$ cat src/rtl/pulse_stretcher_pkg.sv
// Shared definitions for the pulse stretcher: state encoding and width helpers.
package pulse_stretcher_pkg;

    typedef enum logic [1:0] {
        IDLE = 2'd0,
        HIGH = 2'd1,
        GAP  = 2'd2
    } state_t;

    // Smallest r with 2**r >= v; returns 0 for v <= 1.
    function automatic int clog2(input int v);
        int r;
        r = 0;
        for (int i = 0; i < 31; i++) begin
            if ((1 << i) < v) r = i + 1;
        end
        return r;
    endfunction

    function automatic int max2(input int a, input int b);
        return (a > b) ? a : b;
    endfunction

endpackage

$ cat src/rtl/tick_prescaler.sv
// Emits one tick every PRESCALE enabled cycles; clear restarts the count at 0.
module tick_prescaler
    import pulse_stretcher_pkg::*;
#(
    parameter int PRESCALE = 50000
) (
    input  logic clk,
    input  logic reset,
    input  logic clear,
    input  logic enable,
    output logic tick
);

    localparam int CW = (clog2(PRESCALE) < 1) ? 1 : clog2(PRESCALE);
    localparam logic [CW-1:0] LAST = CW'(PRESCALE - 1);

    logic [CW-1:0] cnt;

    assign tick = enable && (cnt == LAST);

    always_ff @(posedge clk or negedge reset) begin
        if (!reset) begin
            cnt <= '0;
        end else if (clear) begin
            cnt <= '0;
        end else if (enable) begin
            cnt <= (cnt == LAST) ? '0 : cnt + 1'b1;
        end
    end

endmodule

$ cat src/rtl/pulse_stretcher.sv
// Turns single-cycle event strobes into fixed-length level pulses separated by
// a fixed low gap, queueing events that arrive while a pulse is in progress.
module pulse_stretcher
    import pulse_stretcher_pkg::*;
#(
    parameter int  PRESCALE    = 50000,
    parameter int  HIGH_TICKS  = 100,
    parameter int  GAP_TICKS   = 20,
    parameter int  MAX_PENDING = 7,
    localparam int PW          = clog2(MAX_PENDING + 1)
) (
    input  logic          clk,
    input  logic          reset,
    input  logic          pulse_in,
    output logic          level_out,
    output logic          busy,
    output logic [PW-1:0] pending,
    output logic          overflow
);

    localparam int TW = clog2(max2(HIGH_TICKS, GAP_TICKS) + 1);
    localparam logic [TW-1:0] HIGH_LAST = TW'(HIGH_TICKS - 1);
    localparam logic [TW-1:0] GAP_LAST  = TW'(GAP_TICKS - 1);
    localparam logic [PW-1:0] MAX_P     = PW'(MAX_PENDING);

    state_t        state;
    logic [TW-1:0] tick_cnt;
    logic          tick;
    logic          pre_clear;
    logic          pre_enable;
    logic          last_tick;
    logic          high_done;
    logic          gap_done;

    // Holding the prescaler clear in IDLE makes every HIGH entry start at 0;
    // the HIGH->GAP and GAP->HIGH hand-offs land on its natural wrap.
    assign pre_clear  = (state == IDLE);
    assign pre_enable = (state != IDLE);

    tick_prescaler #(
        .PRESCALE (PRESCALE)
    ) u_prescaler (
        .clk    (clk),
        .reset  (reset),
        .clear  (pre_clear),
        .enable (pre_enable),
        .tick   (tick)
    );

    assign last_tick = (state == HIGH) ? (tick_cnt == HIGH_LAST) : (tick_cnt == GAP_LAST);
    assign high_done = (state == HIGH) && tick && last_tick;
    assign gap_done  = (state == GAP)  && tick && last_tick;

    always_ff @(posedge clk or negedge reset) begin
        if (!reset) begin
            state     <= IDLE;
            tick_cnt  <= '0;
            level_out <= 1'b0;
            busy      <= 1'b0;
            pending   <= '0;
            overflow  <= 1'b0;
        end else begin
            overflow <= 1'b0;

            if (state != IDLE && tick) begin
                tick_cnt <= last_tick ? '0 : tick_cnt + 1'b1;
            end

            case (state)
                IDLE: begin
                    tick_cnt <= '0;
                    if (pulse_in) begin
                        state     <= HIGH;
                        level_out <= 1'b1;
                        busy      <= 1'b1;
                    end
                end
                HIGH, GAP: begin
                    if (gap_done) begin
                        // A new strobe here either replaces the consumed queued
                        // event or is consumed itself, so pending only drops
                        // when no strobe arrives.
                        if (pending != '0 || pulse_in) begin
                            state     <= HIGH;
                            level_out <= 1'b1;
                            if (!pulse_in) pending <= pending - 1'b1;
                        end else begin
                            state <= IDLE;
                            busy  <= 1'b0;
                        end
                    end else begin
                        if (high_done) begin
                            state     <= GAP;
                            level_out <= 1'b0;
                        end
                        if (pulse_in) begin
                            if (pending == MAX_P) overflow <= 1'b1;
                            else                  pending  <= pending + 1'b1;
                        end
                    end
                end
                default: begin
                    state     <= IDLE;
                    level_out <= 1'b0;
                    busy      <= 1'b0;
                end
            endcase
        end
    end

endmodule

$ cat config.mk
export PLATFORM = asap7
export DESIGN_NAME = pulse_stretcher
export DESIGN_NICKNAME = d
export VERILOG_FILES = /design/src/rtl/pulse_stretcher_pkg.sv /design/src/rtl/tick_prescaler.sv /design/src/rtl/pulse_stretcher.sv
export SDC_FILE = /design/constraint.sdc
export NUM_CORES = 1
export LEC_CHECK = 0
export ABC_AREA = 1
export BUFFER_PORTS_ARGS = -buffer_cell BUFx3_ASAP7_75t_R
export CORE_UTILIZATION = 55
export CORNER = WC
export DETAILED_ROUTE_END_ITERATION = 8
export GPL_TIMING_DRIVEN = 0
export PLACE_DENSITY = 0.87
export SYNTH_ARGS = -nofsm -noshare
export SYNTH_HDL_FRONTEND = slang
export SYNTH_SLANG_ARGS = --single-unit
$ cat constraint.sdc
# times in ps, capacitances in fF
create_clock -name clk -period 395 [get_ports clk]
set_clock_uncertainty 20 [all_clocks]
set_input_delay 39.5 -clock clk [delete_from_list [all_inputs] [get_ports clk]]
set_output_delay 39.5 -clock clk [all_outputs]
set_load 10 [all_outputs]
== After elaboration in Yosys (flattened, before gate mapping) ==
Index checks and enable logic that the tools add are counted.

* Add/sub/neg operators: 4
* Equal/unequal tests: 14
* Muxes and demuxes: 29
* Reductions and logical operators: 18

{| class="wikitable"
|+ Operators by type and width
! cell !! number
|-
| $mux W16 || 3
|-
| $mux W7 || 3
|-
| $add A16 B1 Y16 const B || 1
|-
| $eq A16 B16 Y1 const B || 1
|-
| $mux W3 || 5
|-
| $mux W1 || 12
|-
| $ne A2 B2 Y1 const B || 5
|-
| $reduce_bool A2 Y1 || 4
|-
| $add A7 B1 Y7 const B || 1
|-
| $eq A7 B5 Y1 const B || 1
|-
| $eq A7 B7 Y1 const B || 1
|-
| $logic_and A1 B1 Y1 || 6
|-
| $mux W2 || 3
|-
| $ne A3 B3 Y1 const B || 2
|-
| $reduce_and A3 Y1 || 2
|-
| $reduce_and A5 Y1 || 1
|-
| $pmux W1 S2 || 2
|-
| $pmux W2 S2 || 1
|-
| $add A3 B1 Y3 const B || 1
|-
| $eq A3 B3 Y1 const B || 1
|-
| $reduce_bool A3 Y1 || 1
|-
| $sub A3 B1 Y3 const B || 1
|-
| $eq A2 B1 Y1 const B || 1
|-
| $eq A2 B2 Y1 const B || 1
|-
| 5 further kinds || 5
|}

* Register bits: 31
* Output and inout bits: 6

== Longest topological paths before layout ==
Gate-level depths: netlist (run 1).

* Depth after elaboration: 7
* Gate-level depth with buffers: 11
* Mapped depth without buffers: 11

== Cells and area by module ==
Synthesis (run 1) repeated with hierarchy kept, for this count alone.

* Cell total of the unflattened synthesis: 280
* Area total of the unflattened synthesis: 35.444 um^2

{| class="wikitable"
|+ By module, submodules not included
! module !! times used !! cells an instance !! area each (um^2)
|-
| tick_prescaler || 1 || 140 || 18.225
|-
| pulse_stretcher || 1 || 140 || 17.219
|}

== Worst setup path after synthesis (run 1) ==
Ideal clock, no wire load.

* Path kind: reg2reg
* Start point: reg state[1]
* End point: reg pending[0]
* Setup time: 37.6 ps
* Arrival time: 401.9 ps
* Path slack: -64.6 ps
* Stages on the path, launching flop included: 10
* Path buffers: 0
* Period minus slack after synthesis: 459.6 ps
* Cell sequence: DFFASRHQNx1 INVx2 NOR2x1 AOI21x1 NOR3x1 NAND3x1 NOR2x1 AOI21x1 OAI21x1 NAND2x2

* Longest elaborated chain between the ends: 6

{| class="wikitable"
|+ RTL lines
! element !! RTL line !! text
|-
| start, declared || pulse_stretcher.sv:26 || <nowiki>state_t state;</nowiki>
|-
| start signal, assigned || pulse_stretcher.sv:56 || <nowiki>state <= IDLE;</nowiki>
|-
| start signal, assigned || pulse_stretcher.sv:73 || <nowiki>state <= HIGH;</nowiki>
|-
| start signal, assigned || pulse_stretcher.sv:84 || <nowiki>state <= HIGH;</nowiki>
|-
| $reduce_bool A2 Y1 || pulse_stretcher.sv:38 || <nowiki>assign pre_enable = (state != IDLE);</nowiki>
|-
| $logic_and A1 B1 Y1 || tick_prescaler.sv:19 || <nowiki>assign tick = enable && (cnt == LAST);</nowiki>
|-
| $logic_and A1 B1 Y1 (2 in a row) || pulse_stretcher.sv:52 || <nowiki>assign gap_done = (state == GAP) && tick && last_tick;</nowiki>
|-
| $ne A2 B1 Y1 (no line), or another cell as far along || -- ||
|-
| $reduce_and A5 Y1 (no line) || -- ||
|-
| end signal, assigned || pulse_stretcher.sv:86 || <nowiki>if (!pulse_in) pending <= pending - 1'b1;</nowiki>
|-
| end signal, assigned || pulse_stretcher.sv:98 || <nowiki>else pending <= pending + 1'b1;</nowiki>
|-
| end, declared || pulse_stretcher.sv:17 || <nowiki>output logic [PW-1:0] pending,</nowiki>
|}

Several ways; a longest one is shown, not always the timed one.
A chain may end at the register's enable or synchronous reset.

== Worst setup path after layout (run 1) ==
* Start point: reg state[0]
* End point: reg pending[0]

The elaborated chain is that of the path after synthesis.

==> summary.txt, run 1 <==
Floorplanning
  • Die height: 9.29 um
  • Die area: 86.3 um2
  • FP Rows: 26
  • # IOs: 9
  • Starting Density: 57.5%
  • Die width: 9.29 um
  • Core box area: 50.8 um2

Worst setup path
  • Worst setup SP type: flop
  • WP data required: 425 ps
  • CP max FO: 4
  • Critical path type: reg2reg
  • Worst path max stage delay: 123 ps
  • Arrival time at the worst endpoint: 482 ps
  • Crit path max-delay family: simple AND/OR/NAND/NOR gates
  • Worst-path cell chain: INVx2 > NAND2x1 > AOI21x1 > NOR3x1 > NAND3x2 > NOR2x1 > AOI21x1 > OAI21x1 > NAND2x2
  • Slowest CP cell: DFFASRHQNx1
  • Crit end category: flop
  • Buffer and inverter count on the worst path: 1
  • CP most frequent cell: AOI21x1

Global routing
  • First-pass GRT wire length: 829 um
  • M2 usage in global routing: 15.4%
  • M4 global-route usage: 2.20%
  • Vias in the first global route: 1979
  • Pin count of the biggest net entering global routing: 32
  • GRT overflow: 0
  • Total Routing Usage GR: 7.36%
  • Layer with the highest usage: M3
  • GR Layer Usage M3: 16.1%

Logic synthesis
  • Ys async rst share: 100%
  • Synth Area per Inst: 0.137 um2
  • Gate Count Post-Synth: 214
  • #FFs+latches synth: 31
  • Top post-synthesis cells by area: DFFASRHQNx1 40%, NOR2x1 6.9%, NAND2x1 5.4%
  • Warning count from the yosys run: 1
  • Synth top area share: 40.2%
  • Netlist Area Pre-Place: 29.2 um2
  • Seq/Total Area, Yosys: 40.2%
  • Leading area contributor after synthesis: DFFASRHQNx1
  • Netlist cell types: 28
  • Synth Flop Type: DFFASRHQNx1

Routing
  • WL final: 550 um
  • M2 Wirelength: 179 um
  • 1st-iter DRT viols: 34
  • Routed WL per cell: 1.47 um
  • M3 Routed Length: 319 um
  • Via count: 2171
  • Via/cell ratio: 5.80
  • Remaining antenna violation count: 0
  • M4 WL post-DR: 38 um
  • DRT Pass-1 Iters: 4
  • # DRC: 0

Timing
  • Final count of hold timing violations: 0
  • Post-route setup TNS: -890 ps
  • Worst Max-Slew Pin Slew: 214 ps
  • Endpoints failing setup: 25
  • RSZ-0062 raised after global routing: yes
  • PnR worst setup slack: -57.6 ps
  • Final worst-path cycle share: 115%
  • Final min period: 453 ps
  • Max Slew Vio Count: 0
  • Highest clock rate: 2210 MHz
  • Max_slew headroom: 33.3%

Pwr
  • Worst vdd ir: 1.29 mV
  • Lkg Pwr: 0.519 uW
  • Pwr Density: 4000 mW/mm2

Place
  • Detailed placement HPWL: 332 um
  • Port Buffer Count: 8
  • Pre-CTS WS: -84.1 ps
  • GPL Wtd Cong: 0.506
  • Placed instance area: 32.8 um2

Status
  • Status: finished, violations left
  • Failing checks: setup timing

Run
  • Max_cap viols: 0

Clock tree
  • Skew-Pair Late Insertion Delay: 76 ps
  • CTS clk-pin slew, worst paths: 46 ps
  • CTS H-tree lvls: 2
  • Total clock sinks: 31
  • CTS tree: built
  • CTS Root Cell: BUFx2
  • Max clock buf depth: 2
  • Num CTS Buffers: 5

Finish
  • FILL cells: 219
  • N_diodes: 0
  • Final Util: 78.0%
  • Most frequent cells in the layout: 48 x BUFx2, 31 x INVx1, 31 x DFFASRHQNx1, 31 x TIEHIx1, 21 x NOR2x1
  • Area growth syn-to-layout: 35.6%
  • Share of cells above drive strength 1: 41.3%
  • Most common cell after layout, fill and taps aside: BUFx2
  • Final instance area: 39.6 um2
  • Fin nets: 324

Min path
  • Hold Crit Class: in2async
==> worst paths after layout <==
| path | startpoint | endpoint | slack [ps] | cells after the start |
|---|---|---|---|---|
| setup / recovery | state[0] | pending[0] | -58 | 9 |
| hold / removal | reset | pending[0] | 14 | 3 |
| setup reg to reg | state[0] | pending[0] | -58 | 9 |
| hold reg to reg | tick_cnt[6] | tick_cnt[6] | 83 | 1 |
| max in group asynchronous | reset | state[1] | 283 | 3 |
| min in group clk | pulse_in | busy | 17 | 4 |
==> what timing repair did <==
action                     in CTS  in global routing
setup buffers                  34                 27
setup endpoints to repair      25                 26
hold endpoints to repair       33                  0
pin swaps                      27                 19
resized for setup              21                 21
hold buffers                    4                  0
==> synthesized netlist by cell type (all sizes together), types with 2 or more instances <==
master and count:
INV 39, DFFASRHQN 31, NOR2 31, NAND2 25, AND3 18, OAI21 12, AO21 10, AND2 9
AOI21 8, NAND3 7, OA21 7, XOR2 4, NOR3 3, OR3 3, AND4 2
==> per-layer routing <==
metal	vias up	part of all wire (%)
M7	-	0
M6	0	0
M5	0	2.2
M4	19	6.9
M3	104	58
M2	1189	33
M1	859	-
==> where the power goes <==
| part | total, uW | internal [uW] | switching, uW |
|---|---|---|---|
| Sequential | 55.7 | 51.3 | 4.28 |
| Combinational | 53.6 | 18.7 | 34.4 |
| Clock | 49.4 | 25.2 | 24.2 |
| Total | 159 | 95.3 | 62.9 |
==> cell families (layout without fill, tap and decap cells) <==
logic type | after synthesis | count (layout) | share of synthesized area [%]
buffers and inverters | 40 | 118 | 6.44
flip-flops | 31 | 31 | 40.2
AND/OR/NAND/NOR | 98 | 98 | 36.0
XOR/XNOR | 4 | 4 | 2.20
other | 1 | 31 | 0.150
AO/OA/AOI/OAI | 40 | 40 | 15.0
==> metrics by stage <==
step	instances	total power (uW)	hold WS (ps)
CTS	349	158	16.3
finish	374	159	13.9
global route	374	164	10.8
global placement	304	109	47.6
floorplan	244	100	-8.75
detailed placement	304	109	48.0
==> worst reg2reg max path: stages (launching register included) <==
cell and delay (ps):
DFFASRHQNx1 123, INVx2 31, NAND2x1 19, AOI21x1 30, NOR3x1 48, NAND3x2 41
NOR2x1 32, AOI21x1 36, OAI21x1 28, NAND2x2 19
==> state kept, by name (all words and copies together) (netlist names) <==
signal	flops
level_out	1
tick_cnt	7
u_prescaler.cnt	16
overflow	1
busy	1
state	2
pending	3
==> final cells by class <==
| type | instances | area (um2) | share of cell area, % |
|---|---|---|---|
| Tap cell | 52 | 1.52 | 3.83 |
| Inverter | 39 | 1.87 | 4.71 |
| Clock buffer | 8 | 0.787 | 1.99 |
| Timing Repair Buffer | 70 | 6.09 | 15.4 |
| Sequential cell | 31 | 11.8 | 29.7 |
| Multi-Input combinational cell | 142 | 16.1 | 40.7 |
| Tie cell | 31 | 1.36 | 3.42 |
| Buffer | 1 | 0.146 | 0.368 |
Note: power is estimated with default switching activity, not from simulation.
==> run 2, diff against run 1 <==
CORE_MARGIN = 2   (was unset)
==> summary.txt, run 2 (synthesis results as in run 1) <==
Finish
  • Largest register FFs: 16
  • N_diodes: 0
  • Non-Filler Instances: 371
  • Final instance area: 39.6 um2
  • Biggest regs: u_prescaler.cnt (16), tick_cnt (7), pending (3)
  • Area growth syn-to-layout: 35.6%
  • Most frequent cells in the layout: 46 x BUFx2, 31 x DFFASRHQNx1, 31 x TIEHIx1, 30 x INVx1, 19 x NOR2x1
  • Most common cell after layout, fill and taps aside: BUFx2
  • Share of cells above drive strength 1: 42.0%
  • Fin nets: 322
  • Top reg by flops: u_prescaler.cnt

Pwr
  • Lkg Pwr: 0.522 uW
  • Pwr Density: 3970 mW/mm2
  • Worst vdd ir: 1.74 mV

Floorplanning
  • FP Rows: 26
  • Die width: 11.3 um
  • Die area: 127 um2
  • Die height: 11.3 um
  • # IOs: 9
  • Core box area: 50.8 um2
  • Starting Density: 57.5%

Status
  • Failing checks: setup timing
  • Status: finished, violations left

Timing
  • PnR worst setup slack: -63.0 ps
  • Endpoints failing setup: 26
  • RSZ-0062 raised after global routing: yes
  • Post-route setup TNS: -1054 ps
  • Max Slew Vio Count: 0
  • Final worst-path cycle share: 116%
  • Worst Max-Slew Pin Slew: 207 ps
  • Max_slew headroom: 35.3%
  • Final Hold Slack: 15.6 ps
  • Final min period: 458 ps
  • Highest clock rate: 2180 MHz
  • Final count of hold timing violations: 0

Worst setup path
  • Arrival time at the worst endpoint: 481 ps
  • CP max FO: 3
  • Worst setup SP type: flop
  • Crit end category: flop
  • WP data required: 418 ps
  • Critical path type: reg2reg

Routing
  • Via/cell ratio: 5.98
  • M3 Routed Length: 325 um
  • Remaining antenna violation count: 0
  • 1st-iter DRT viols: 48
  • Routed WL per cell: 1.58 um
  • # DRC: 0
  • WL final: 588 um
  • DRT Pass-1 Iters: 3
  • Via count: 2219
  • M2 Wirelength: 192 um
  • M4 WL post-DR: 53 um

Global routing
  • GR Layer Usage M3: 13.1%
  • GRT overflow: 0
  • Pin count of the biggest net entering global routing: 32
  • Vias in the first global route: 2112
  • Layer with the highest usage: M3
  • First-pass GRT wire length: 941 um
  • M2 usage in global routing: 11.4%
  • Total Routing Usage GR: 5.80%
  • M4 global-route usage: 1.51%

Clock tree
  • Num CTS Buffers: 5
  • CTS clk-pin slew, worst paths: 46 ps
  • Total clock sinks: 31
  • Max clock buf depth: 2
  • CTS tree: built
  • CTS Root Cell: BUFx2
  • CTS H-tree lvls: 2
  • Skew-Pair Late Insertion Delay: 77 ps

Place
  • Port Buffer Count: 8
  • Detailed placement HPWL: 339 um
  • Inst Count DP: 304
  • Placed instance area: 32.8 um2
  • GPL Wtd Cong: 0.541

Min path
  • Hold Crit Class: in2async

Run
  • Max_cap viols: 0
==> run 2: cell types whose count changed in the layout (fill, tap and decap cells not counted), moves of 2 or more <==
| cell | delta |
|---|---|
| INVx2 | +2 |
| NOR2x1 | -2 |
| NOR2x2 | +2 |
| BUFx2 | -2 |
==> run 2: routing by layer <==
layer,up-vias,share of wire (%)
M1,854,-
M2,1203,33
M3,142,55
M4,20,9.0
M5,0,2.9
M6,0,0
M7,-,0
==> run 2: worst max-delay path, cell delays in order, from the launching register on <==
cell         delay [ps]
DFFASRHQNx1         120
INVx2                25
NAND2x1              19
AOI21x1              29
NOR3x1               54
NAND2x2              43
OAI21x1              23
NAND2x1              27
XOR2x2               45
OAI21x1              19
==> run 2: layout make-up <==
class                           count  area, um2
Timing Repair Buffer               68       5.90
Buffer                              1      0.146
Tie cell                           31       1.36
Multi-Input combinational cell    142       16.3
Inverter                           39       1.87
Fill cell                         194       11.2
Sequential cell                    31       11.8
Clock buffer                        7      0.744
Tap cell                           52       1.52
==> run 2: final timing paths <==
check | start | slack (ps) | end | depth (start not counted)
worst max-delay path | state[0] | -63 | pending[2] | 9
worst min-delay path | reset | 16 | u_prescaler.cnt[12] | 3
worst max register to register | state[0] | -63 | pending[2] | 9
worst min register to register | level_out | 82 | level_out | 2
max in group asynchronous | reset | 281 | tick_cnt[0] | 3
min in group clk | pulse_in | 21 | overflow | 4
==> run 2: per-stage QoR <==
step | setup slack (ps) | power [uW] | utilization (%)
finish | -63.0 | 157 | 78.0
floorplan | -62.1 | 100 | -
detailed placement | -87.1 | 110 | 64.5
global route | -77.4 | 162 | 78.0
global placement | -81.8 | 109 | 64.5
CTS | -52.4 | 157 | 76.0
==> run 2: where the power goes <==
group	internal (uW)	total, uW	switching [uW]
registers	51.3	55.8	4.39
logic	18.3	53.3	34.6
clock network	25.0	48.2	23.2
total	94.6	157	62.2
==> run 2: repair_timing <==
| item | in CTS | in global routing |
|---|---|---|
| setup endpoints to repair | 25 | 26 |
| hold buffers | 4 | 0 |
| hold endpoints to repair | 33 | 0 |
| pin swaps | 31 | 16 |
| setup buffers | 47 | 10 |
| resized for setup | 29 | 9 |
==> run 3, diff against run 2 <==
BUFFER_PORTS_ARGS = unset   (was -buffer_cell BUFx3_ASAP7_75t_R)
DONT_BUFFER_PORTS = 1   (was unset)
PLACE_DENSITY = 0.86   (was 0.87)
RECOVER_POWER = 25   (was unset)
==> summary.txt, run 3 (synthesis results as in run 1) <==
Clock tree
  • Skew-Pair Late Insertion Delay: 78 ps
  • CTS clk-pin slew, worst paths: 50 ps
  • Total clock sinks: 31
  • CTS H-tree lvls: 2
  • Max clock buf depth: 2
  • Num CTS Buffers: 5
  • CTS tree: built
  • CTS Root Cell: BUFx2

Finish
  • Most common cell after layout, fill and taps aside: BUFx2
  • Area growth syn-to-layout: 32.3%
  • FILL cells: 196
  • N_diodes: 0
  • Top reg by flops: u_prescaler.cnt
  • Final Util: 76.1%
  • Fin nets: 306
  • Non-Filler Instances: 355
  • Most frequent cells in the layout: 39 x BUFx2, 31 x DFFASRHQNx1, 31 x TIEHIx1, 28 x INVx1, 17 x NOR2x1
  • Biggest regs: u_prescaler.cnt (16), tick_cnt (7), pending (3)
  • Share of cells above drive strength 1: 40.6%
  • Storage cell area: 11.8 um2
  • Largest register FFs: 16
  • Area of the multi-input gates: 16.6 um2

Global routing
  • Vias in the first global route: 2067
  • First-pass GRT wire length: 954 um
  • GRT overflow: 0
  • Total Routing Usage GR: 5.87%
  • Pin count of the biggest net entering global routing: 19

Worst setup path
  • Worst-path cell chain: NOR2x2 > INVx3 > NOR2x2 > NAND2x2 > NOR3x2 > NAND3x2 > NOR2x1 > AOI21x1 > OAI21x1 > NAND2x2
  • Slowest CP cell: DFFASRHQNx1
  • R2r setup slk: -69 ps
  • Worst path max stage delay: 113 ps
  • WP data required: 421 ps
  • CP max FO: 5
  • Arrival time at the worst endpoint: 490 ps
  • Crit end category: flop
  • Crit path max-delay family: simple AND/OR/NAND/NOR gates
  • Buffer and inverter count on the worst path: 1
  • Critical path type: reg2reg
  • Worst setup SP type: flop

Pwr
  • Lkg Pwr: 0.494 uW
  • Pwr Density: 3980 mW/mm2
  • Worst vdd ir: 1.89 mV

Run
  • Max_cap viols: 0

Floorplanning
  • Core box area: 50.8 um2
  • Starting Density: 57.5%
  • Die height: 11.3 um
  • FP Rows: 26
  • # IOs: 9
  • Die area: 127 um2
  • Die width: 11.3 um

Status
  • Failing checks: setup timing
  • Status: finished, violations left

Timing
  • Final count of hold timing violations: 0
  • Max_slew headroom: 44.3%
  • RSZ-0062 raised after global routing: yes
  • Final worst-path cycle share: 118%
  • Max Slew Vio Count: 0
  • Highest clock rate: 2150 MHz
  • PnR worst setup slack: -69.4 ps
  • Worst Max-Slew Pin Slew: 178 ps
  • Endpoints failing setup: 26
  • Final min period: 464 ps

Routing
  • 1st-iter DRT viols: 61
  • Routed WL per cell: 1.68 um
  • WL final: 598 um
  • Via count: 2164
  • M3 Routed Length: 322 um
  • M4 WL post-DR: 40 um
  • M2 Wirelength: 207 um
  • # DRC: 0
  • Via/cell ratio: 6.10
  • Remaining antenna violation count: 0
  • DRT Pass-1 Iters: 4

Place
  • Pre-CTS WS: -89.0 ps
  • GPL Wtd Cong: 0.546
  • Inst Count DP: 296
  • Detailed placement HPWL: 331 um
  • Port Buffer Count: 0

Min path
  • Hold Crit Class: in2async
run 3: worst paths after layout:
path | from | endpoint | depth (start not counted)
max in group asynchronous | reset | state[0] | 5
worst max-delay path | u_prescaler.cnt[8] | pending[0] | 10
worst max register to register | u_prescaler.cnt[8] | pending[0] | 10
worst min-delay path | reset | state[1] | 4
worst min register to register | tick_cnt[1] | tick_cnt[1] | 2
min in group clk | pulse_in | overflow | 4
run 3: where the power goes:
part | total, uW | leakage (uW) | switching, uW | internal, uW
logic | 49.0 | 0.418 | 34.0 | 14.6
clock network | 48.9 | 0.0123 | 23.9 | 25.0
registers | 55.9 | 0.0640 | 4.56 | 51.3
run 3: per-layer routing:
layer / vias up / global-route usage, % / part of all wire [%]
M3: 120 / 12.7 / 54
M5: 0 / 2.51 / 4.7
M7: - / 0 / 0
M6: 0 / 0 / 0
M1: 821 / - / -
M2: 1201 / 11.5 / 35
M4: 22 / 1.64 / 6.7
run 3: worst reg2reg max path, stage by stage, from the launching register on:
cell and delay, ps:
DFFASRHQNx1 113, NOR2x2 38, INVx3 20, NOR2x2 18, NAND2x2 23, NOR3x2 37, NAND3x2 43, NOR2x1 32
AOI21x1 36, OAI21x1 29, NAND2x2 23
run 3: per-stage QoR:
stage               hold slack (ps)  total power, uW  area, um2  TNS (ps)
floorplan                     -8.75              100       30.6      -560
global placement              -7.59              103       32.1      -991
detailed placement            -7.63              103       32.1     -1064
CTS                            12.6              154       37.8      -833
global route                   14.5              159       38.7     -1245
finish                         15.4              154       38.7     -1034
run 3: cell type report:
class	instances	share of cell area [%]
multi-input combinational	142	42.9
inverter	39	4.90
tie	31	3.51
tap	52	3.92
clock buffer	7	1.92
timing repair buffer	52	12.1
buffer	1	0.377
sequential	31	30.4
run 3: what timing repair did:
| item | in CTS | in global routing |
|---|---|---|
| gates resized for setup | 35 | 14 |
| setup buffers | 38 | 9 |
| endpoints found under the hold margin | 36 | 0 |
| pin swaps | 30 | 14 |
| setup endpoints to repair | 25 | 26 |
| hold buffers | 8 | 0 |
